This design was run with a modified .lib file in place of the original IHP SG13G2 PDK's. Gate delays, capacitances and power were changed (see the excerpt below), so these are not the results of the original IHP SG13G2. The PDK's .lef, .gds and wire RC files are unchanged.

===== src/rtl/acb_pkg.sv =====
// acb_pkg: shared definitions for the acb arbiter slice.
//   ACB_WIDTH      default field element width (GF(2^163))
//   acb_state_e    arbiter FSM state encoding
//   MODE_*         request mode encoding seen on req_mode / acb_configuration
package acb_pkg;

  localparam int ACB_WIDTH = 163;

  // Mode bit as carried on req_mode and driven to the core's configuration.
  localparam logic MODE_SQR_PROD = 1'b0;  // (A*B)^2
  localparam logic MODE_PROD     = 1'b1;  // A*B

  typedef enum logic [1:0] {
    ST_IDLE = 2'd0,
    ST_BUSY = 2'd1,
    ST_RESP = 2'd2
  } acb_state_e;

endpackage


===== src/rtl/acb_rr_arb2.sv =====
// acb_rr_arb2: combinational two-way round-robin grant.
//   req_valid [1:0]  request bits, bit i = requester i
//   ptr              requester favoured when both are valid
//   en               grant enable; no grant when low
//   gnt [1:0]        one-hot grant (or zero)
module acb_rr_arb2 (
  input  logic [1:0] req_valid,
  input  logic       ptr,
  input  logic       en,
  output logic [1:0] gnt
);

  always_comb begin
    gnt = 2'b00;
    if (en) begin
      case (req_valid)
        2'b01:   gnt = 2'b01;
        2'b10:   gnt = 2'b10;
        2'b11:   gnt = ptr ? 2'b10 : 2'b01;
        default: gnt = 2'b00;
      endcase
    end
  end

endmodule


===== src/rtl/acb_arbiter.sv =====
// acb_arbiter: two-port round-robin arbiter / sequencer in front of the shared
// GF(2^163) multiply/square core.
//   clk, rst_n                    clock, asynchronous active-low reset
//   req_valid/req_ready [1:0]     per-requester request handshake
//   req_mode [1:0]                per-requester mode (1 = A*B, 0 = (A*B)^2)
//   req_a0/req_b0, req_a1/req_b1  operands of requester 0 / 1
//   rsp_valid/rsp_ready [1:0]     per-requester response handshake
//   rsp_c, rsp_err                shared response data and timeout flag
//   acb_enable, acb_configuration core controls
//   acb_a, acb_b                  core operands
//   acb_c, acb_done               core result and completion
module acb_arbiter
  import acb_pkg::*;
#(
  parameter int WIDTH   = ACB_WIDTH,
  parameter int TIMEOUT = 511
) (
  input  logic             clk,
  input  logic             rst_n,
  input  logic [1:0]       req_valid,
  output logic [1:0]       req_ready,
  input  logic [1:0]       req_mode,
  input  logic [WIDTH-1:0] req_a0,
  input  logic [WIDTH-1:0] req_b0,
  input  logic [WIDTH-1:0] req_a1,
  input  logic [WIDTH-1:0] req_b1,
  output logic [1:0]       rsp_valid,
  input  logic [1:0]       rsp_ready,
  output logic [WIDTH-1:0] rsp_c,
  output logic             rsp_err,
  output logic             acb_enable,
  output logic             acb_configuration,
  output logic [WIDTH-1:0] acb_a,
  output logic [WIDTH-1:0] acb_b,
  input  logic [WIDTH-1:0] acb_c,
  input  logic             acb_done
);

  localparam int CNT_W = $clog2(TIMEOUT + 1);

  acb_state_e       state_reg, state_next;
  logic             ptr_reg;
  logic [CNT_W-1:0] cnt_reg;
  logic             owner_reg;
  logic             mode_reg;
  logic [WIDTH-1:0] a_reg, b_reg, c_reg;
  logic             err_reg;

  logic [1:0]       gnt;
  logic             grant_en;
  logic             win;
  logic             timeout_hit;

  // A done still high from the previous operation must not be mistaken for
  // the completion of a new one, so it holds off the grant. rst_n is folded
  // in so req_ready stays low for the whole reset pulse.
  assign grant_en    = rst_n && (state_reg == ST_IDLE) && !acb_done;
  assign win         = gnt[1];
  assign timeout_hit = (cnt_reg == CNT_W'(TIMEOUT - 1));

  acb_rr_arb2 u_arb (
    .req_valid (req_valid),
    .ptr       (ptr_reg),
    .en        (grant_en),
    .gnt       (gnt)
  );

  // State register
  always_ff @(posedge clk or negedge rst_n) begin
    if (!rst_n) state_reg <= ST_IDLE;
    else        state_reg <= state_next;
  end

  // Next-state logic
  always_comb begin
    state_next = state_reg;
    case (state_reg)
      ST_IDLE: if (|gnt)                      state_next = ST_BUSY;
      ST_BUSY: if (acb_done || timeout_hit)   state_next = ST_RESP;
      ST_RESP: if (rsp_ready[owner_reg])      state_next = ST_IDLE;
      default:                                state_next = ST_IDLE;
    endcase
  end

  // Output logic
  always_comb begin
    req_ready         = 2'b00;
    rsp_valid         = 2'b00;
    acb_enable        = 1'b0;
    acb_configuration = 1'b0;
    acb_a             = '0;
    acb_b             = '0;
    case (state_reg)
      ST_IDLE: req_ready = gnt;
      ST_BUSY: begin
        acb_enable        = 1'b1;
        acb_configuration = mode_reg;
        acb_a             = a_reg;
        acb_b             = b_reg;
      end
      ST_RESP: rsp_valid[owner_reg] = 1'b1;
      default: ;
    endcase
  end

  assign rsp_c   = c_reg;
  assign rsp_err = err_reg;

  // Operand latch, round-robin pointer, timeout counter and response capture
  always_ff @(posedge clk or negedge rst_n) begin
    if (!rst_n) begin
      ptr_reg   <= 1'b0;
      cnt_reg   <= '0;
      owner_reg <= 1'b0;
      mode_reg  <= MODE_SQR_PROD;
      a_reg     <= '0;
      b_reg     <= '0;
      c_reg     <= '0;
      err_reg   <= 1'b0;
    end else begin
      case (state_reg)
        ST_IDLE: begin
          if (|gnt) begin
            owner_reg <= win;
            mode_reg  <= req_mode[win];
            a_reg     <= win ? req_a1 : req_a0;
            b_reg     <= win ? req_b1 : req_b0;
            cnt_reg   <= '0;
            // Pointer only moves on contention: the loser goes first next time.
            if (&req_valid) ptr_reg <= ~win;
          end
        end
        ST_BUSY: begin
          cnt_reg <= cnt_reg + 1'b1;
          // done has priority over a timeout landing in the same cycle
          if (acb_done) begin
            c_reg   <= acb_c;
            err_reg <= 1'b0;
          end else if (timeout_hit) begin
            c_reg   <= '0;
            err_reg <= 1'b1;
          end
        end
        default: ;
      endcase
    end
  end

endmodule


===== config.mk =====
export PLATFORM = ihp-sg13g2
export DESIGN_NAME = acb_arbiter
export DESIGN_NICKNAME = d
export VERILOG_FILES = /design/src/rtl/acb_pkg.sv /design/src/rtl/acb_rr_arb2.sv /design/src/rtl/acb_arbiter.sv
export SDC_FILE = /design/constraint.sdc
export NUM_CORES = 1
export LEC_CHECK = 0
export CAP_MARGIN = 40
export CORE_AREA = 18 18 436 439
export DETAILED_ROUTE_END_ITERATION = 6
export DIE_AREA = 0 0 454 457
export DONT_BUFFER_PORTS = 1
export HOLD_SLACK_MARGIN = 0.02
export LIB_FILES = /design/modified/sg13g2_stdcell_typ_1p20V_25C.lib
export SLEW_MARGIN = 0
export SYNTH_ARGS = -nofsm -noshare
export SYNTH_HDL_FRONTEND = slang
export SYNTH_SLANG_ARGS = --single-unit

===== constraint.sdc =====
create_clock -name clk -period 2.05 [get_ports clk]
set_input_delay 0.41 -clock clk [delete_from_list [all_inputs] [get_ports clk]]
set_output_delay 0.41 -clock clk [all_outputs]
set_load 0.01 [all_outputs]

===== ihp-sg13g2_excerpts/config.mk =====
# Excerpt of ihp-sg13g2/config.mk
# A value set with ?= is a default, which the design's own settings replace.
export DONT_USE_CELLS += \
sg13g2_lgcp_1 \
sg13g2_sighold \
sg13g2_slgcp_1 \
sg13g2_dfrbp_2
export MIN_ROUTING_LAYER    ?= Metal2
export MAX_ROUTING_LAYER    ?= Metal5

===== ihp-sg13g2_excerpts/tech.lef =====
# Excerpt of ihp-sg13g2/lef/sg13g2_tech.lef
LAYER Metal2
  TYPE ROUTING ;
  DIRECTION VERTICAL ;
  PITCH 0.48 ;
  WIDTH 0.20 ;
END Metal2
LAYER Metal3
  TYPE ROUTING ;
  DIRECTION HORIZONTAL ;
  PITCH 0.42 ;
  WIDTH 0.20 ;
END Metal3
LAYER Metal4
  TYPE ROUTING ;
  DIRECTION VERTICAL ;
  PITCH 0.48 ;
  WIDTH 0.20 ;
END Metal4
LAYER Metal5
  TYPE ROUTING ;
  DIRECTION HORIZONTAL ;
  PITCH 0.42 ;
  WIDTH 0.20 ;
END Metal5
# Excerpt of ihp-sg13g2/lef/sg13g2_stdcell.lef
SITE CoreSite
  CLASS CORE ;
  SIZE 0.48 BY 3.78 ;
END CoreSite

===== ihp-sg13g2_excerpts/setRC.tcl =====
# Excerpt of ihp-sg13g2/setRC.tcl
# kohm/um and pF/um, for estimates until the routed wires are extracted.
set_layer_rc -layer Metal2 -resistance 2.53519E-03 -capacitance 1.69121E-04
set_layer_rc -layer Metal3 -resistance 1.54329E-03 -capacitance 1.82832E-04
set_layer_rc -layer Metal4 -resistance 6.31424E-04 -capacitance 1.66454E-04
set_layer_rc -layer Metal5 -resistance 6.84051E-04 -capacitance 8.57431E-05
set_wire_rc -signal -resistance 2.07259E-03 -capacitance 1.73072E-04
set_wire_rc -clock -resistance 2.48603E-03 -capacitance 1.44812E-04

===== ihp-sg13g2_excerpts/modified/cells.lib =====
/* Modified .lib (not the original IHP SG13G2 values) */
/* Excerpt of the modified library that the flow read. Cells: for some kinds of gate, the type with
   the most instances after synthesis of the first run. It also covers part of the worst setup path
   after synthesis of the first run. Some of that path's arcs have their delay table, with only the
   index points near the path's slews and loads. The other tables are samples, cut to their first
   index points. Other cells, attributes and tables are omitted. */
/* /design/modified/sg13g2_stdcell_typ_1p20V_25C.lib (modified) */
library (sg13g2_stdcell_typ_1p20V_25C) {
  delay_model : table_lookup;
  capacitive_load_unit (1,pf);
  leakage_power_unit : "1pW";
  time_unit : "1ns";
  voltage_unit : "1V";
  nom_voltage : 1.2;
  power_lut_template (POWER_7x7ds1) {
    variable_1 : input_transition_time;
    variable_2 : total_output_net_capacitance;
  }
  lu_table_template (TIMING_DELAY_7x7ds1) {
    variable_1 : input_net_transition;
    variable_2 : total_output_net_capacitance;
  }
  power_lut_template (passive_POWER_7x1ds1) {
    variable_1 : input_transition_time;
  }
  cell (sg13g2_a21o_1) {
    area : 12.7008;
    cell_leakage_power : 170.96;
    pin (X) {
      direction : "output";
      function : "((A1*A2)+B1)";
      max_capacitance : 0.3;
      timing () {
        related_pin : "A1";
        timing_sense : positive_unate;
        timing_type : combinational;
        cell_rise (TIMING_DELAY_7x7ds1) {
          index_1 ("0.0186, 0.0966");
          index_2 ("0.001, 0.0234");
          values ( \
            "0.0767303, 0.143887", \
            "0.110811, 0.178086" \
          );
        }
      }
    }
    pin (A1) {
      direction : "input";
      capacitance : 0.00198383;
    }
    pin (A2) {
      direction : "input";
      capacitance : 0.00204936;
    }
    pin (B1) {
      direction : "input";
      capacitance : 0.00192109;
    }
  }
  cell (sg13g2_and2_1) {
    area : 9.072;
    cell_leakage_power : 129.353;
    pin (X) {
      direction : "output";
      function : "(A*B)";
      max_capacitance : 0.3;
      timing () {
        related_pin : "A";
        timing_sense : positive_unate;
        timing_type : combinational;
        cell_rise (TIMING_DELAY_7x7ds1) {
          index_1 ("0.0186, 0.0966, 0.174");
          index_2 ("0.001, 0.0234");
          values ( \
            "0.0669605, 0.136433", \
            "0.0994721, 0.169927", \
            "0.120807, 0.192097" \
          );
        }
      }
      internal_power () {
        related_pin : "B";
        rise_power (POWER_7x7ds1) {
          index_1 ("0.0186, 0.0966, 0.174");
          index_2 ("0.001, 0.0234, 0.039");
          values ( \
            "0.0061981, 0.00651733, 0.00651919", \
            "0.00600255, 0.00628832, 0.00636473", \
            "0.00596693, 0.00620514, 0.00623271" \
          );
        }
      }
    }
    pin (A) {
      direction : "input";
      capacitance : 0.00205947;
    }
    pin (B) {
      direction : "input";
      capacitance : 0.00205426;
    }
  }
  cell (sg13g2_buf_16) {
    area : 45.36;
    pin (X) {
      direction : "output";
      function : "A";
      max_capacitance : 4.8;
      timing () {
        related_pin : "A";
        timing_sense : positive_unate;
        timing_type : combinational;
        cell_rise (TIMING_DELAY_7x7ds1) {
          index_1 ("0.0186, 0.0966");
          index_2 ("0.001, 0.3744");
          values ( \
            "0.0554099, 0.128643", \
            "0.0926739, 0.167088" \
          );
        }
      }
    }
    pin (A) {
      direction : "input";
      capacitance : 0.0124464;
    }
  }
  cell (sg13g2_buf_2) {
    area : 9.072;
    cell_leakage_power : 246.901;
    pin (X) {
      direction : "output";
      function : "A";
      max_capacitance : 0.6;
    }
    pin (A) {
      direction : "input";
      capacitance : 0.00191206;
    }
  }
  cell (sg13g2_buf_4) {
    area : 14.5152;
    pin (X) {
      direction : "output";
      function : "A";
      max_capacitance : 1.2;
      timing () {
        related_pin : "A";
        timing_sense : positive_unate;
        timing_type : combinational;
        cell_rise (TIMING_DELAY_7x7ds1) {
          index_1 ("0.0186, 0.0966, 0.174");
          index_2 ("0.001, 0.0936");
          values ( \
            "0.0701541, 0.145007", \
            "0.111436, 0.18746", \
            "0.140648, 0.219121" \
          );
        }
      }
    }
    pin (A) {
      direction : "input";
      capacitance : 0.00270257;
    }
  }
  cell (sg13g2_dfrbpq_1) {
    area : 48.9888;
    cell_leakage_power : 484.99;
    pin (Q) {
      direction : "output";
      function : "IQ";
      max_capacitance : 0.3;
      timing () {
        related_pin : "CLK";
        timing_sense : non_unate;
        timing_type : rising_edge;
        cell_rise (TIMING_DELAY_7x7ds1) {
          index_1 ("0.0186, 0.0966");
          index_2 ("0.001, 0.0234, 0.039");
          values ( \
            "0.211021, 0.299101, 0.357577", \
            "0.261742, 0.350598, 0.409231" \
          );
        }
      }
    }
    pin (CLK) {
      direction : "input";
      capacitance : 0.00202187;
      internal_power () {
        rise_power (passive_POWER_7x1ds1) {
          index_1 ("0.0186, 0.0966, 0.174");
          values ( \
            "0.0157969, 0.0152445, 0.0152823" \
          );
        }
      }
    }
    pin (D) {
      direction : "input";
      capacitance : 0.00103632;
    }
    pin (RESET_B) {
      direction : "input";
      capacitance : 0.00371326;
    }
    ff (IQ,IQN) {
      clear : "RESET_B'";
      clocked_on : "CLK";
      next_state : "D";
    }
  }
  cell (sg13g2_inv_1) {
    area : 5.4432;
    cell_leakage_power : 58.593;
    pin (Y) {
      direction : "output";
      function : "!(A)";
      max_capacitance : 0.3;
      timing () {
        related_pin : "A";
        timing_sense : negative_unate;
        timing_type : combinational;
        cell_rise (TIMING_DELAY_7x7ds1) {
          index_1 ("0.0186, 0.0966");
          index_2 ("0.001, 0.0234, 0.039");
          values ( \
            "0.0220042, 0.0908397, 0.137107", \
            "0.0426217, 0.136296, 0.184406" \
          );
        }
      }
    }
    pin (A) {
      direction : "input";
      capacitance : 0.00243733;
    }
  }
  cell (sg13g2_mux2_1) {
    area : 18.144;
    cell_leakage_power : 248.802;
    pin (X) {
      direction : "output";
      function : "(!S*A0)+(S*A1)";
      max_capacitance : 0.3;
      timing () {
        related_pin : "A1";
        timing_sense : positive_unate;
        timing_type : combinational;
        cell_fall (TIMING_DELAY_7x7ds1) {
          index_1 ("0.0186, 0.0966");
          index_2 ("0.001, 0.0234");
          values ( \
            "0.161009, 0.285135", \
            "0.2136, 0.339365" \
          );
        }
      }
      internal_power () {
        related_pin : "S";
        rise_power (POWER_7x7ds1) {
          index_1 ("0.0186, 0.0966");
          index_2 ("0.001, 0.0234, 0.039");
          values ( \
            "0.0132521, 0.0138078, 0.0138479", \
            "0.0131187, 0.0136462, 0.0137315" \
          );
        }
      }
    }
    pin (A0) {
      direction : "input";
      capacitance : 0.00197419;
    }
    pin (A1) {
      direction : "input";
      capacitance : 0.00204807;
    }
    pin (S) {
      direction : "input";
      capacitance : 0.00358572;
    }
  }
  cell (sg13g2_nand2_1) {
    area : 7.2576;
    cell_leakage_power : 83.683;
    pin (Y) {
      direction : "output";
      function : "!(A*B)";
      max_capacitance : 0.3;
    }
    pin (A) {
      direction : "input";
      capacitance : 0.00259734;
    }
    pin (B) {
      direction : "input";
      capacitance : 0.00268031;
    }
  }
  cell (sg13g2_nand2b_1) {
    area : 9.072;
    pin (Y) {
      direction : "output";
      function : "!(!A_N*B)";
      max_capacitance : 0.3;
      timing () {
        related_pin : "B";
        timing_sense : negative_unate;
        timing_type : combinational;
        cell_fall (TIMING_DELAY_7x7ds1) {
          index_1 ("0.0186, 0.0966");
          index_2 ("0.001, 0.0234");
          values ( \
            "0.0412624, 0.144432", \
            "0.0666743, 0.183083" \
          );
        }
      }
    }
    pin (A_N) {
      direction : "input";
      capacitance : 0.00201796;
    }
    pin (B) {
      direction : "input";
      capacitance : 0.00272283;
    }
  }
  cell (sg13g2_nor2_1) {
    area : 7.2576;
    cell_leakage_power : 82.0943;
    pin (Y) {
      direction : "output";
      function : "!(A+B)";
      max_capacitance : 0.3;
      timing () {
        related_pin : "A";
        timing_sense : negative_unate;
        timing_type : combinational;
        cell_rise (TIMING_DELAY_7x7ds1) {
          index_1 ("0.0186, 0.0966, 0.174");
          index_2 ("0.001, 0.0234, 0.039");
          values ( \
            "0.039431, 0.162542, 0.246934", \
            "0.061674, 0.191798, 0.276474", \
            "0.0737599, 0.217324, 0.30308" \
          );
        }
      }
    }
    pin (A) {
      direction : "input";
      capacitance : 0.00264539;
    }
    pin (B) {
      direction : "input";
      capacitance : 0.00253958;
    }
  }
  cell (sg13g2_o21ai_1) {
    area : 9.072;
    cell_leakage_power : 212.755;
    pin (Y) {
      direction : "output";
      function : "!((A1+A2)*B1)";
      max_capacitance : 0.3;
      timing () {
        related_pin : "A1";
        timing_sense : negative_unate;
        timing_type : combinational;
        cell_rise (TIMING_DELAY_7x7ds1) {
          index_1 ("0.0186, 0.0966");
          index_2 ("0.001, 0.0234, 0.039");
          values ( \
            "0.106278, 0.355567, 0.526265", \
            "0.151604, 0.407091, 0.578238" \
          );
        }
      }
    }
    pin (A1) {
      direction : "input";
      capacitance : 0.00333783;
    }
    pin (A2) {
      direction : "input";
      capacitance : 0.00330719;
    }
    pin (B1) {
      direction : "input";
      capacitance : 0.00317753;
    }
  }
  cell (sg13g2_or2_1) {
    area : 9.072;
    cell_leakage_power : 199.917;
    pin (X) {
      direction : "output";
      function : "(A+B)";
      max_capacitance : 0.3;
      timing () {
        related_pin : "A";
        timing_sense : positive_unate;
        timing_type : combinational;
        cell_rise (TIMING_DELAY_7x7ds1) {
          index_1 ("0.0186, 0.0966, 0.174");
          index_2 ("0.001, 0.0234");
          values ( \
            "0.0614397, 0.133352", \
            "0.101948, 0.174431", \
            "0.128072, 0.201502" \
          );
        }
      }
    }
    pin (A) {
      direction : "input";
      capacitance : 0.00246875;
    }
    pin (B) {
      direction : "input";
      capacitance : 0.00229712;
    }
  }
  cell (sg13g2_xnor2_1) {
    area : 14.5152;
    cell_leakage_power : 196.715;
    pin (Y) {
      direction : "output";
      function : "!(A^B)";
      max_capacitance : 0.3;
      timing () {
        related_pin : "A";
        timing_sense : non_unate;
        timing_type : combinational;
        cell_rise (TIMING_DELAY_7x7ds1) {
          index_1 ("0.0186, 0.0966, 0.174");
          index_2 ("0.001, 0.0234");
          values ( \
            "0.0783304, 0.268438", \
            "0.11799, 0.31476", \
            "0.142628, 0.354768" \
          );
        }
      }
    }
    pin (A) {
      direction : "input";
      capacitance : 0.00528448;
    }
    pin (B) {
      direction : "input";
      capacitance : 0.00478301;
    }
  }
}

The following results are with the modified .lib, not the original.
Word-level counts from Yosys, hierarchy flattened. Index checks and enable logic that the tools add are counted. Widths: inputs -> output; s select.

Output and inout bits: 496. Bits of input ports: 824. Register bits: 504. Word-level logic and storage cells: 64.

Equality and inequality tests: 9. Reduce and logical (&&, ||, !) cells: 14. Bitwise gates (word level): 1. $lt $le $gt $ge: 3. Muxes and demuxes: 27. Add/subtract/negate cells: 1.

Operators with widths (number): $mux 163 (6); $pmux 9 s2 (1); $mux 2 (7); $pmux 2 s3 (2); $add 9x1->9 const B (1); $eq 9x9->1 const B (1); $mux 1 (9); $mux 9 (1); $eq 2x2->1 const B (3); $reduce_and 2->1 (3); $eq 2x1->1 const B (2); $lt 1x2->1 const B (2); $ne 2x2->1 const B (2); $reduce_and 4->1 (1); $reduce_bool 2->1 (2); $logic_and 1x1->1 (3); $reduce_and 3->1 (1); $logic_not 2->1 (1); $ne 2x1->1 const B (1); $reduce_or 2->1 (1); $demux 1 s1 (1); $ge 1x1->1 const B (1); $logic_not 1->1 (1); $logic_or 1x1->1 (1); $not 1->1 (1).

Logic depth before layout (Yosys ltp). Gate-level depths: netlist of the first run.

Depth after elaboration: 7. Gate-level depth with buffers: 9. Depth with buffers taken out: 4.

Hierarchy. From an unflattened synthesis of the first run, not the netlist that was laid out.

Cells, all modules: 2593. Area, all modules: 52049.6 um^2.

Modules (own cells, without submodules): acb_arbiter (sequential area each 24690.4 um^2, times used 1, area each 51993.4 um^2, cells each 2588); acb_rr_arb2 (sequential area each 0.0 um^2, times used 1, area each 56.2 um^2, cells each 5).

Worst setup path after synthesis of the first run. OpenSTA, ideal clock, no wires.

Path type: input -> register. Start point: input port req_valid[0]. End point: register a_reg[0]. Required time: 1.876 ns. Arrival time: 1.321 ns. Slack: 0.556 ns. Stages on the path: 8. Path buffers: 4. Setup time: 0.174 ns. Path through: buf_2 > nand2b_1 > nand4_1 > buf_4 > buf_16 > buf_16 > mux2_1 > mux2_1.

Longest elaborated chain between the ends: 5. Elaborated cells between the ends (all ways): 8. Those cells by class: eq/ne: 3; mux: 3; reduce/logical: 2.

Ends and longest elaborated chain: from (decl) (RTL line acb_arbiter.sv:20) `input logic [1:0] req_valid,`; $eq 2x2->1 or $eq 2x1->1 (tied branches) (RTL line acb_rr_arb2.sv:16) `case (req_valid)`; $pmux 2 s3 (*) (RTL line acb_rr_arb2.sv:16); $mux 2 (*) (RTL line acb_rr_arb2.sv:15) `if (en) begin`; $reduce_or 2->1 (RTL line acb_arbiter.sv:123) `if (|gnt) begin`; $reduce_and 2->1 (no source line); to (signal assigned) (RTL line acb_arbiter.sv:126) `a_reg <= win ? req_a1 : req_a0;`; to (decl) (RTL line acb_arbiter.sv:46) `logic [WIDTH-1:0] a_reg, b_reg, c_reg;`.

Every way passes the cells marked *; elsewhere a longest branch is shown, timed or not. A chain may end at the register's enable or synchronous reset.

Worst setup path after layout of the first run.
Start point: register state_reg[0]. End point: output port acb_b[21].

Longest elaborated chain between the ends: 2.

Ends and longest elaborated chain: from (decl) (RTL line acb_arbiter.sv:41) `acb_state_e state_reg, state_next;`; from (signal assigned) (RTL line acb_arbiter.sv:71) `else state_reg <= state_next;`; $eq 2x1->1 (RTL line acb_arbiter.sv:93) `case (state_reg)`; $mux 163 (RTL line acb_arbiter.sv:93); to (decl) (RTL line acb_arbiter.sv:34) `output logic [WIDTH-1:0] acb_b,`.

Every way passes these cells.

The excerpt's cells in the synthesized netlist of the first run.
Instances and area: mux2_1 (number 661, area of all instances 11993.2 um^2); dfrbpq_1 (number 504, area of all instances 24690.4 um^2); and2_1 (number 493, area of all instances 4472.5 um^2); a21o_1 (number 164, area of all instances 2082.9 um^2); buf_2 (number 74, area of all instances 671.3 um^2); buf_16 (number 35, area of all instances 1587.6 um^2); buf_4 (number 16, area of all instances 232.2 um^2); nor2_1 (number 11, area of all instances 79.8 um^2); nand2_1 (number 8, area of all instances 58.1 um^2); inv_1 (number 7, area of all instances 38.1 um^2); o21ai_1 (number 3, area of all instances 27.2 um^2); nand2b_1 (number 2, area of all instances 18.1 um^2); or2_1 (number 2, area of all instances 18.1 um^2); xnor2_1 (number 1, area of all instances 14.5 um^2); other types (15) (number 74, area of all instances 1001.5 um^2); total (number 2055, area of all instances 46985.7 um^2).

Slew, load and delay along the worst setup path after synthesis of the first run. OpenSTA, ideal clock, no wires.

Path type: input -> register. Input arrival: 0.4100 ns.

Arc by arc: buf_2 (timing arc A to X, edge in and out rise to rise, input transition 0.0000 ns, fanout 4, load capacitance 0.0106 pF, arc delay 0.0611 ns); nand2b_1 (timing arc B to Y, edge in and out rise to fall, input transition 0.0324 ns, fanout 1, load capacitance 0.0026 pF, arc delay 0.0532 ns); nand4_1 (timing arc D to Y, edge in and out fall to rise, input transition 0.0349 ns, fanout 1, load capacitance 0.0028 pF, arc delay 0.0509 ns); buf_4 (timing arc A to X, edge in and out rise to rise, input transition 0.0426 ns, fanout 7, load capacitance 0.0760 pF, arc delay 0.1437 ns); buf_16 (timing arc A to X, edge in and out rise to rise, input transition 0.0897 ns, fanout 7, load capacitance 0.0886 pF, arc delay 0.1068 ns); buf_16 (timing arc A to X, edge in and out rise to rise, input transition 0.0382 ns, fanout 10, load capacitance 0.0362 pF, arc delay 0.0717 ns); mux2_1 (timing arc S to X, edge in and out rise to fall, input transition 0.0236 ns, fanout 1, load capacitance 0.0020 pF, arc delay 0.2386 ns); mux2_1 (timing arc A1 to X, edge in and out fall to fall, input transition 0.0532 ns, fanout 1, load capacitance 0.0010 pF, arc delay 0.1846 ns).

Arrival time: 1.3206 ns. Required time: 1.8762 ns. Slack: 0.5555 ns.

The following results are with the modified .lib, not the original.
==> results of run 1 <==
-- routing by layer --
| metal | global-route usage (%) | up-vias |
|---|---|---|
| Metal5 | 0.293 | - |
| Metal4 | 0.564 | 48 |
| Metal3 | 15.8 | 298 |
| Metal2 | 20.7 | 8508 |
| Metal1 | - | 7922 |
-- final cells by class --
class / instances / share of cell area, %
Timing Repair Buffer: 328 / 8.28
Clock inverter: 1 / 0.0140
Multi-Input combinational cell: 1375 / 36.9
Antenna cell: 5 / 0.0524
Clock buffer: 82 / 7.16
Inverter: 7 / 0.0977
Sequential cell: 504 / 47.5
-- through the flow --
stage | power, mW | utilization, % | hold WS, ns | cells | setup WS (ns)
final | 50.7 | 29.7 | 0.229 | 2302 | 0.146
after global routing | 52.3 | 29.7 | 0.105 | 2302 | -0.101
after CTS | 50.5 | 29.4 | 0.132 | 2289 | -0.420
after detailed placement | 40.0 | 26.4 | 0.370 | 2194 | -1.07
after global placement | 39.9 | 26.3 | 0.368 | 2191 | -1.03
after floorplan | 37.2 | - | 0.350 | 2055 | 0.556
-- cells in the mapped netlist (all sizes together), types with 2 or more instances --
master and number:
inv 7, nor3 3, nor4 5, nand3 4, buf 169, o21ai 3, mux2 661, nand2b 2
or2 2, nand4 3, nor2 12, a21oi 4, dfrbpq 504, nand2 8, nor2b 6, and2 493
a21o 164
-- path summary, 6_finish.rpt --
path,startpoint,to,slack (ns)
setup / recovery,state_reg[0]$_DFFE_PN0P_,acb_b[21],0.15
max in group asynchronous,rst_n,b_reg[67]$_DFFE_PN0P_,1.17
setup reg to reg,cnt_reg[2]$_DFFE_PN0P_,rsp_c[57]$_DFFE_PN0P_,0.24
min in group clk,req_valid[0],ptr_reg$_DFFE_PN0P_,0.26
hold / removal,rst_n,rsp_c[58]$_DFFE_PN0P_,0.23
hold reg to reg,cnt_reg[7]$_DFFE_PN0P_,cnt_reg[7]$_DFFE_PN0P_,0.38
-- logic make-up after synthesis --
family,after synthesis,share of synthesized area [%]
xor+xnor,2,0.0618
compound gates,171,4.57
buf+inv,176,6.83
mux,661,25.5
flops,504,52.5
simple gates,541,10.5
-- what timing repair did --
item,CTS,global route
setup endpoints to repair,642,821
gates resized for setup,201,106
pin swaps,1,3
cloned,0,3
setup buffers,15,3
-- placed cells by master (no fill, tap or decap) --
cell,synthesis,layout
buf_2,74,81
nor4_1,4,4
nor4_2,1,1
o21ai_1,3,3
a21oi_1,4,4
nand3_1,4,4
buf_1,22,154
a21o_1,164,164
mux2_2,0,1
xor2_1,1,1
and2_2,0,51
nor2b_1,5,5
buf_4,16,39
nor2b_2,1,1
antennanp,0,5
nand2_1,8,8
or4_1,1,1
nor2_1,11,11
mux2_1,661,660
dfrbpq_1,504,504
and4_1,1,1
xnor2_1,1,1
inv_1,7,6
inv_2,0,1
buf_16,35,110
inv_8,0,1
nand2b_1,2,2
nand4_1,3,3
nor2_2,1,1
and3_1,1,1
and2_1,493,442
buf_8,22,26
or2_1,2,2
nor3_1,3,3
-- report_power, final --
part           switching (mW)  total (mW)  internal (mW)
Clock                    2.56        10.2           7.60
Combinational            3.66        9.81           6.15
Sequential               2.40        30.8           28.3
Total                    8.62        50.7           42.1
==> results.rst, run 1 <==
.. list-table::
   :header-rows: 1

   * - Metric
     - Value
   * - Number of buffers added by the clock tree synthesis step
     - between 80 and 90
   * - CTS clock-pin slew for the worst setup and hold paths
     - 0.03 ns
   * - Std cell rows
     - 111
   * - Post-CTS Hold Buffers
     - 0
   * - Standby leakage power
     - about 8300 nW
   * - Detailed-route wire length per cell
     - 67.6 um
   * - Fin. Hold Viols
     - 0
   * - Routed via count
     - approximately 17000
   * - Core footprint
     - approximately 180000 um^2
   * - Bufs on Longest Clock Path
     - 3
   * - Highest net fanout along the worst path
     - 6
   * - Top-level I/O count
     - about 1300
   * - Crit path largest cell delay
     - between 0.2 and 0.3 ns
   * - Metal4 layer wire length in the routed design
     - 3.69 mm
   * - Routed Antenna Nets
     - 0
   * - Required time of the critical path
     - between 1.5 and 2 ns
   * - Mapped Cells
     - slightly above 2000
   * - Metal3 wire len
     - around 74 mm
   * - Worst Max-Slew Pin Slew
     - 0.368 ns
   * - Post-Layout Inst Area
     - 52000 um^2
   * - Number of buffer cells added on primary ports
     - 0
   * - Number of cell instances on the worst register-to-register path
     - 8
   * - Prevailing post-synth register cell
     - dfrbpq_1
   * - Fraction of synthesized cell area taken by the top area cell type
     - about 53%
   * - Mapped Avg Cell Area
     - approximately 23 um^2
   * - Top cells by area, synth
     - dfrbpq_1, mux2_1, and2_1
   * - Violated checks
     - max-fanout violations
   * - Area of the multi-input gates
     - around 19000 um^2
   * - Post-layout nets
     - about 3100
   * - Area of the mapped netlist
     - 47000 um^2
   * - Final critical-path share of the clock period
     - around 93%
   * - Critical setup path kind
     - flip-flop to output port
   * - Setup repair after global routing missed its margin
     - yes
   * - Clock latency of the later-clocked register in the worst-skew pair
     - ~0.31 ns
   * - Top layer in use
     - Metal5
   * - Maximum VDD drop
     - about 21 mV
   * - Total Neg Setup Slack
     - 0 ns
   * - Proportion of layout cells with a drive suffix above 1
     - a little over an eighth
   * - Category of cells accounting for the largest share of critical-path delay
     - buffers and inverters
   * - Die Outline Area
     - roughly 210000 um^2
   * - Count of fill cells added during filler insertion
     - approximately 11000
   * - Remaining DRCs
     - 0
   * - Count of unique library cells instantiated by Yosys
     - 29
   * - Capturing element type of the critical path
     - output port
   * - Wl on Metal2
     - between 70 and 80 mm
   * - Synth Net Count
     - approximately 2900
   * - HPWL after detailed placement
     - 131 mm
   * - Footprint of the flip-flops and latches
     - 24700 um^2
   * - Register bit count reported by yosys
     - around 500
   * - Worst path depth
     - 7
   * - Final max-slew violation count
     - 0
   * - # H-tree levels
     - 4
   * - Relative max-transition margin
     - 85.3%
   * - Global placer's final weighted congestion
     - between 0.6 and 0.7
   * - Vias per std cell
     - 7.29
   * - Initial DRC Count
     - just over 900
   * - Min cycle time layout
     - ~1.9 ns
   * - CP bufs+invs
     - 5
   * - Horiz. Die Dim
     - between 400 and 500 um
   * - Aggregate global-route resource usage
     - a little under a tenth
   * - Via count of the first global-routing pass
     - approximately 18000
   * - Max Cap Violations
     - 0
   * - Crit path top cell by count
     - buf_4
   * - Number of max-fanout violations in the final report
     - 6
   * - Clock net sink count
     - a little over 500
   * - Classification of the worst-slack hold path
     - input port to asynchronous set/reset pin
   * - Clock tree from TritonCTS
     - built
   * - Initial core utilization
     - between 20% and 30%
   * - Fmax
     - between 500 and 600 MHz
   * - Critical Path Start Type
     - flip-flop
   * - Final WL
     - between 150 and 200 mm
   * - Number of detailed-route iterations in the first pass
     - 4
   * - Cell Pwr Density
     - roughly 1000 nW/um^2
   * - Maximum number of pins on one net before global-route repair
     - a little over 500
   * - Number of antenna violations at the first check in global routing
     - 16
   * - Crit-path slowest cell
     - dfrbpq_1
   * - Number of warnings issued by yosys
     - 1
   * - Placed cell area
     - about 46000 um^2
   * - Number of tap cells added at floorplan
     - 0
   * - Area overhead of the layout relative to synthesis
     - 10.6%
   * - Final setup violation count
     - 0
   * - Critical path cell sequence
     - buf_4, nor2b_1, buf_2, buf_4, buf_4, buf_1, and2_1
   * - Clock skew
     - between 0.01 and 0.015 ns
   * - Outcome
     - finished with violations
   * - Clock root cell
     - buf_16
   * - Remaining global-route overflow
     - 0
   * - Largest area contributor in the netlist
     - dfrbpq_1
   * - Chip Height
     - between 400 and 500 um
   * - Wire length of the first global-routing pass
     - about 200 mm
   * - Worst EP arrival
     - 1.49 ns
   * - Portion of the post-synthesis area used by sequential elements
     - 52.5%
Power figures use the tool's default switching activity.
==> run 2: changes to the inputs <==
--- a/config.mk
+++ b/config.mk
@@ -12,6 +12,7 @@
 export DONT_BUFFER_PORTS = 1
 export HOLD_SLACK_MARGIN = 0.02
 export LIB_FILES = /design/modified/sg13g2_stdcell_typ_1p20V_25C.lib
+export PLACE_DENSITY = 0.43
 export SLEW_MARGIN = 0
 export SYNTH_ARGS = -nofsm -noshare
 export SYNTH_HDL_FRONTEND = slang
The following results are with the modified .lib, not the original.
==> run 2 against run 1 <==
Compared with the run above: the flow still finishes with violations (max-fanout violations); worst setup slack worse by 0.030 ns; non-clock buffer count decreased by 11; count of clock-buffer cells in the layout is 1 higher; global-route usage is 0.31 points lower; design area grew 0.53%; maximum frequency decreased by 1.6%; clock skew fell by 0.0024 ns; first-iteration DRC count down 11%; largest cell class unchanged.
==> results.rst, run 2 (same netlist as run 1, synthesis figures left out) <==
.. list-table::
   :header-rows: 1

   * - Metric
     - Value
   * - Chip Height
     - 457 um
   * - Metal3 wire len
     - just over 70 mm
   * - Final WL
     - approximately 150 mm
   * - Capturing element type of the critical path
     - flip-flop
   * - Cells after DPL
     - ~2200
   * - # H-tree levels
     - 4
   * - Area overhead of the layout relative to synthesis
     - 11.2%
   * - Critical path cell sequence
     - nor2_2, nand4_1, buf_8, buf_16, buf_16, buf_16, buf_16, buf_16, buf_16, buf_16, buf_16, buf_16, buf_2, mux2_1, mux2_1
   * - Number of antenna violations at the first check in global routing
     - 6
   * - Initial core utilization
     - between 20 and 30%
   * - Standby leakage power
     - around 8300 nW
   * - Category of cells accounting for the largest share of critical-path delay
     - buffers and inverters
   * - Core footprint
     - between 150000 and 200000 um^2
   * - Number of tap cells added at floorplan
     - 0
   * - CP bufs+invs
     - 11
   * - Metal4 layer wire length in the routed design
     - about 1.9 mm
   * - Crit path largest cell delay
     - roughly 0.24 ns
   * - Clock skew
     - between 0.009 and 0.01 ns
   * - Post-Layout Inst Area
     - 52300 um^2
   * - Crit. Startpoint
     - state_reg[1]$_DFFE_PN0P_
   * - Relative max-transition margin
     - about two thirds
   * - Number of max-fanout violations in the final report
     - 6
   * - Violated checks
     - max-fanout violations
   * - Critical setup path kind
     - flip-flop to flip-flop
   * - Post-CTS Hold Buffers
     - 0
   * - Clock tree from TritonCTS
     - built
   * - Top-level I/O count
     - between 1000 and 1500
   * - Maximum VDD drop
     - roughly 18 mV
   * - Aggregate global-route resource usage
     - under 10%
   * - Final max-slew violation count
     - 0
   * - Initial DRC Count
     - just over 800
   * - Remaining global-route overflow
     - 0
   * - Worst reg2reg path endpoint
     - b_reg[98]$_DFFE_PN0P_
   * - Die Outline Area
     - 207000 um^2
   * - Std cell rows
     - about 110
   * - Outcome
     - finished with violations
   * - Horiz. Die Dim
     - 454 um
   * - Crit-path slowest cell
     - dfrbpq_2
   * - Number of buffer cells added on primary ports
     - 0
   * - Crit path top cell by count
     - buf_16
   * - Routed via count
     - 16500
   * - Clock net sink count
     - between 500 and 600
   * - Fin. Hold Viols
     - 0
   * - HPWL after detailed placement
     - roughly 120 mm
   * - Min cycle time layout
     - 1.93 ns
   * - Remaining DRCs
     - 0
   * - R2r setup slk
     - 0.12 ns
   * - Fmax
     - roughly 520 MHz
   * - Maximum number of pins on one net before global-route repair
     - 506
   * - Highest net fanout along the worst path
     - 5
   * - Wire length of the first global-routing pass
     - 195 mm
   * - Cell Pwr Density
     - slightly below 1000 nW/um^2
   * - Most common library cell in the layout ignoring fill and taps
     - mux2_1
   * - Number of detailed-route iterations in the first pass
     - 5
   * - Post-layout nets
     - slightly above 3000
   * - Vias per std cell
     - a little over 7
   * - Count of non-filler cells in the finished layout
     - about 2300
   * - Most frequent cells in the layout
     - mux2_1, dfrbpq_1, and2_1
   * - Final setup violation count
     - 0
   * - Via count of the first global-routing pass
     - around 18000
   * - Global placer's final weighted congestion
     - ~0.69
   * - Clock latency of the later-clocked register in the worst-skew pair
     - 0.31 ns
   * - Placed cell area
     - ~46000 um^2
   * - Reg2reg start
     - state_reg[1]$_DFFE_PN0P_
   * - Number of buffers added by the clock tree synthesis step
     - between 80 and 90
   * - Bufs on Longest Clock Path
     - 3
   * - Number of cell instances on the worst register-to-register path
     - 15
   * - Detailed-route wire length per cell
     - roughly 65 um
   * - Fin Hold WS
     - ~0.24 ns
   * - Final critical-path share of the clock period
     - 94.4%
   * - Routed Antenna Nets
     - 0
   * - Max Cap Violations
     - 0
   * - Wl on Metal2
     - 76.8 mm
   * - Worst EP arrival
     - just over 2 ns
   * - Clock root cell
     - buf_16
   * - Critical Path Start Type
     - flip-flop
   * - Worst path depth
     - 15
   * - Core utilization of the finished layout
     - between 20 and 30%
   * - Required time of the critical path
     - approximately 2.2 ns
   * - Proportion of layout cells with a drive suffix above 1
     - around an eighth
   * - CTS clock-pin slew for the worst setup and hold paths
     - roughly 0.02 ns
   * - Worst Max-Slew Pin Slew
     - 0.881 ns
   * - Classification of the worst-slack hold path
     - input port to asynchronous set/reset pin
-- run 2: cell types whose count changed in the layout (fill, tap and decap cells not counted), sizes merged --
| cell | delta |
|---|---|
| antennanp | -4 |
| buf | -10 |
-- run 2: timing repair --
item / 4_1_cts / 5_1_grt
cloned: 0 / 4
setup buffers: 40 / 4
endpoints found under the setup margin: 597 / 733
resized for setup: 205 / 77
pin swaps: 1 / 2
-- run 2: layout make-up --
cell class	count	area (um^2)
Inverter	7	38.1
Sequential cell	504	24700
Antenna cell	1	5.44
Multi-Input combinational cell	1375	19100
Clock buffer	83	3720
Clock inverter	1	7.26
Fill cell	11200	123000
Timing Repair Buffer	317	4670
-- run 2: worst max path at each step --
| stage | endpoint | slack, ns |
|---|---|---|
| CTS | b_reg[71]$_DFFE_PN0P_ | -0.69 |
| global placement | b_reg[87]$_DFFE_PN0P_ | -1.85 |
| floorplan | a_reg[0]$_DFFE_PN0P_ | 0.56 |
| detailed placement | b_reg[71]$_DFFE_PN0P_ | -2.00 |
| global route | acb_b[114] | -0.01 |
| finish | b_reg[98]$_DFFE_PN0P_ | 0.12 |
-- run 2: metrics by stage --
step                total power [mW]  setup slack (ns)  setup TNS, ns
detailed placement              39.9             -2.00        -423.37
CTS                             50.6            -0.694        -173.24
finish                          50.7             0.116              0
global route                    52.4          -0.00972        -0.0255
floorplan                       37.2             0.556              0
global placement                39.9             -1.85        -389.17
-- run 2: worst reg2reg max path, stage delays in order (launching register included) --
cell	delay, ns
dfrbpq_2	0.24
nor2_2	0.07
nand4_1	0.18
buf_8	0.14
buf_16	0.09
buf_16	0.07
buf_16	0.07
buf_16	0.07
buf_16	0.07
buf_16	0.07
buf_16	0.07
buf_16	0.07
buf_16	0.07
buf_2	0.08
mux2_1	0.21
mux2_1	0.20
-- run 2: routing by layer --
| metal | part of all wire (%) | GRT usage, % |
|---|---|---|
| Metal5 | 0.11 | 0 |
| Metal4 | 1.3 | 0.116 |
| Metal3 | 47 | 15.3 |
| Metal2 | 51 | 20.8 |
-- run 2: power by group --
group | total (mW) | switching [mW] | internal (mW)
sequential | 30.6 | 2.26 | 28.4
combinational | 9.90 | 3.75 | 6.15
clock | 10.2 | 2.58 | 7.60
total | 50.7 | 8.59 | 42.1
==> run 3: changes to the inputs <==
--- a/config.mk
+++ b/config.mk
@@ -5,14 +5,14 @@
 export SDC_FILE = /design/constraint.sdc
 export NUM_CORES = 1
 export LEC_CHECK = 0
+export BUFFER_PORTS_ARGS = -buffer_cell sg13g2_buf_2
 export CAP_MARGIN = 40
-export CORE_AREA = 18 18 436 439
+export CORE_AREA = 18 18 432 435
 export DETAILED_ROUTE_END_ITERATION = 6
-export DIE_AREA = 0 0 454 457
-export DONT_BUFFER_PORTS = 1
+export DIE_AREA = 0 0 450 453
 export HOLD_SLACK_MARGIN = 0.02
 export LIB_FILES = /design/modified/sg13g2_stdcell_typ_1p20V_25C.lib
-export PLACE_DENSITY = 0.43
+export PLACE_DENSITY = 0.53
 export SLEW_MARGIN = 0
 export SYNTH_ARGS = -nofsm -noshare
 export SYNTH_HDL_FRONTEND = slang
The following results are with the modified .lib, not the original.
==> run 3 against run 2 <==
Compared with the run above: the run still ends with max-fanout violations unresolved; clock power about the same; critical path depth down 7; utilization up 6.6 points; worst hold slack better by 0.088 ns; worst setup slack better by 0.11 ns; total power up 5.7%; sequential power down 3%; critical endpoint is now rsp_c[54]$_DFFE_PN0P_; largest power group unchanged.
==> results.rst, run 3 (same netlist as run 1, synthesis figures left out) <==
.. list-table::
   :header-rows: 1

   * - Metric
     - Value
   * - Critical path cell sequence
     - nand4_1, nor4_2, o21ai_1, buf_2, buf_1, buf_1, buf_1, a21o_1
   * - Crit path largest cell delay
     - around 0.30 ns
   * - Bufs on Longest Clock Path
     - 3
   * - Maximum VDD drop
     - around 10 mV
   * - Final critical-path share of the clock period
     - between 80% and 90%
   * - HPWL after detailed placement
     - 145 mm
   * - Worst Setup Slack, final
     - between 0.2 and 0.25 ns
   * - Std cell rows
     - between 100 and 150
   * - Required time of the critical path
     - approximately 2.2 ns
   * - Min cycle time layout
     - about 1.8 ns
   * - Relative max-transition margin
     - about nine tenths
   * - Vias per std cell
     - 5.74
   * - Number of max-fanout violations in the final report
     - 1
   * - Most common library cell in the layout ignoring fill and taps
     - buf_2
   * - Outcome
     - finished with violations
   * - Final setup violation count
     - 0
   * - Worst EP arrival
     - approximately 2.0 ns
   * - Fraction of power consumed by sequential logic
     - a little under three fifths
   * - Final max-slew violation count
     - 0
   * - Fin. Hold Viols
     - 0
   * - Chip Height
     - between 400 and 500 um
   * - Footprint of the flip-flops and latches
     - around 25000 um^2
   * - Reg2reg start
     - cnt_reg[3]$_DFFE_PN0P_
   * - Proportion of layout cells with a drive suffix above 1
     - between 40 and 50%
   * - Via count of the first global-routing pass
     - around 23000
   * - Violated checks
     - max-fanout violations
   * - Crit-path slowest cell
     - dfrbpq_1
   * - Cells after DPL
     - 3580
   * - Area of the multi-input gates
     - approximately 19000 um^2
   * - Number of detailed-route iterations in the first pass
     - 4
   * - Highest net fanout along the worst path
     - 8
   * - Crit. Startpoint
     - cnt_reg[3]$_DFFE_PN0P_
   * - Int Power
     - 44.4 mW
   * - Post-CTS Hold Buffers
     - 0
   * - Number of antenna violations at the first check in global routing
     - 0
   * - Clock skew
     - approximately 0.015 ns
   * - Post-place setup slack
     - -0.0837 ns
   * - Initial core utilization
     - 27.3%
   * - Number of tap cells added at floorplan
     - 0
   * - Classification of the worst-slack hold path
     - input port to flip-flop
   * - Detailed-route wire length per cell
     - roughly 45 um
   * - Routed Antenna Nets
     - 0
   * - Wire length of the first global-routing pass
     - ~220 mm
   * - Final WL
     - around 170 mm
   * - Cell Pwr Density
     - approximately 860 nW/um^2
   * - Post-layout nets
     - 4490
   * - Core footprint
     - roughly 170000 um^2
   * - Number of diodes
     - 0
   * - Horiz. Die Dim
     - between 400 and 500 um
   * - Count of fill cells added during filler insertion
     - roughly 11000
   * - Net Sw Power
     - 9.14 mW
   * - Critical Path Start Type
     - flip-flop
   * - Switching power share of the total
     - 17.0%
   * - Share of total power in combinational logic
     - about a quarter
   * - Remaining global-route overflow
     - 0
   * - Clock root cell
     - buf_16
   * - Max Cap Violations
     - 0
   * - Global placer's final weighted congestion
     - 0.675
   * - Clock latency of the later-clocked register in the worst-skew pair
     - roughly 0.30 ns
   * - Worst Max-Slew Pin Slew
     - around 0.26 ns
   * - Top-level I/O count
     - around 1300
   * - Standby leakage power
     - 7560 nW
   * - Die Outline Area
     - 204000 um^2
   * - Maximum number of pins on one net before global-route repair
     - 17
   * - Capturing element type of the critical path
     - flip-flop
   * - Initial DRC Count
     - 934
   * - Clock tree from TritonCTS
     - built
   * - Routed via count
     - roughly 21000
   * - Core utilization of the finished layout
     - 36.4%
   * - Crit path top cell by count
     - buf_1
   * - CTS clock-pin slew for the worst setup and hold paths
     - 0.02 ns
   * - Clock Power Share
     - approximately a fifth
   * - Remaining DRCs
     - 0
   * - Setup repair after global routing missed its margin
     - yes
   * - Count of non-filler cells in the finished layout
     - around 3700
   * - Area overhead of the layout relative to synthesis
     - 33.2%
   * - Most frequent cells in the layout
     - buf_2, mux2_1, dfrbpq_1
   * - Clock net sink count
     - 504
   * - Critical setup path kind
     - flip-flop to flip-flop
   * - Worst min-delay path startpoint
     - acb_c[123]
   * - Aggregate global-route resource usage
     - about a tenth
   * - Number of buffers added by the clock tree synthesis step
     - between 80 and 90
   * - # H-tree levels
     - 4
   * - Number of buffer cells added on primary ports
     - 1319
   * - Fmax
     - 549 MHz
-- run 3: path summary, 6_finish.rpt --
check	cells past startpoint	to	slack, ns
max in group asynchronous	7	rsp_c[149]$_DFFE_PN0P_	0.38
worst max register to register	8	rsp_c[54]$_DFFE_PN0P_	0.23
worst max-delay path	8	rsp_c[54]$_DFFE_PN0P_	0.23
worst min-delay path	3	rsp_c[123]$_DFFE_PN0P_	0.33
min in group asynchronous	3	b_reg[64]$_DFFE_PN0P_	0.67
worst min register to register	2	rsp_err$_DFFE_PN0P_	0.34
-- run 3: per-stage QoR --
step | total power [mW] | cell area (um^2) | TNS, ns | hold WS (ns)
detailed placement | 43.5 | 58600 | -3.69 | 0.336
floorplan | 37.2 | 47000 | 0 | 0.350
finish | 53.6 | 62600 | 0 | 0.326
global placement | 43.5 | 58600 | -3.87 | 0.331
CTS | 53.7 | 62400 | 0 | 0.244
global route | 55.5 | 62600 | -0.0253 | 0.174
-- run 3: critical path: cells and delay by family (launching register included) --
family,cells,cell delay (ns)
flops,1,0.30
buf+inv,4,0.61
compound gates,2,0.30
simple gates,2,0.46
-- run 3: timing repair --
item / 4_1_cts / 5_1_grt
cloned: 0 / 0
gates resized for setup: 19 / 37
setup buffers: 2 / 1
pin swaps: 0 / 2
endpoints found under the setup margin: 307 / 275
-- run 3: power groups by stage --
stage / combinational (mW) / clock [mW] / sequential (mW)
3_5_place_dp: 13.6 / 0 / 30.0
2_1_floorplan: 7.68 / 0 / 29.6
3_3_place_gp: 13.5 / 0 / 30.0
6_report: 13.7 / 10.1 / 29.8
4_1_cts: 13.6 / 10.2 / 29.9
5_1_grt: 14.7 / 10.5 / 30.3
-- run 3: layout make-up --
class,count,share of cell area (%)
Sequential cell,504,39.5
Multi-Input combinational cell,1375,30.5
Timing Repair Buffer,1697,24.1
Clock buffer,82,5.89
Inverter,7,0.0609
Clock inverter,2,0.0290
-- run 3: metal layers --
metal / part of all wire, % / global-route usage (%) / wire length, um
Metal4: 0.97 / 0.0226 / 1600
Metal5: 0 / 0 / 0
Metal2: 52 / 23.3 / 86400
Metal3: 47 / 17.2 / 77900
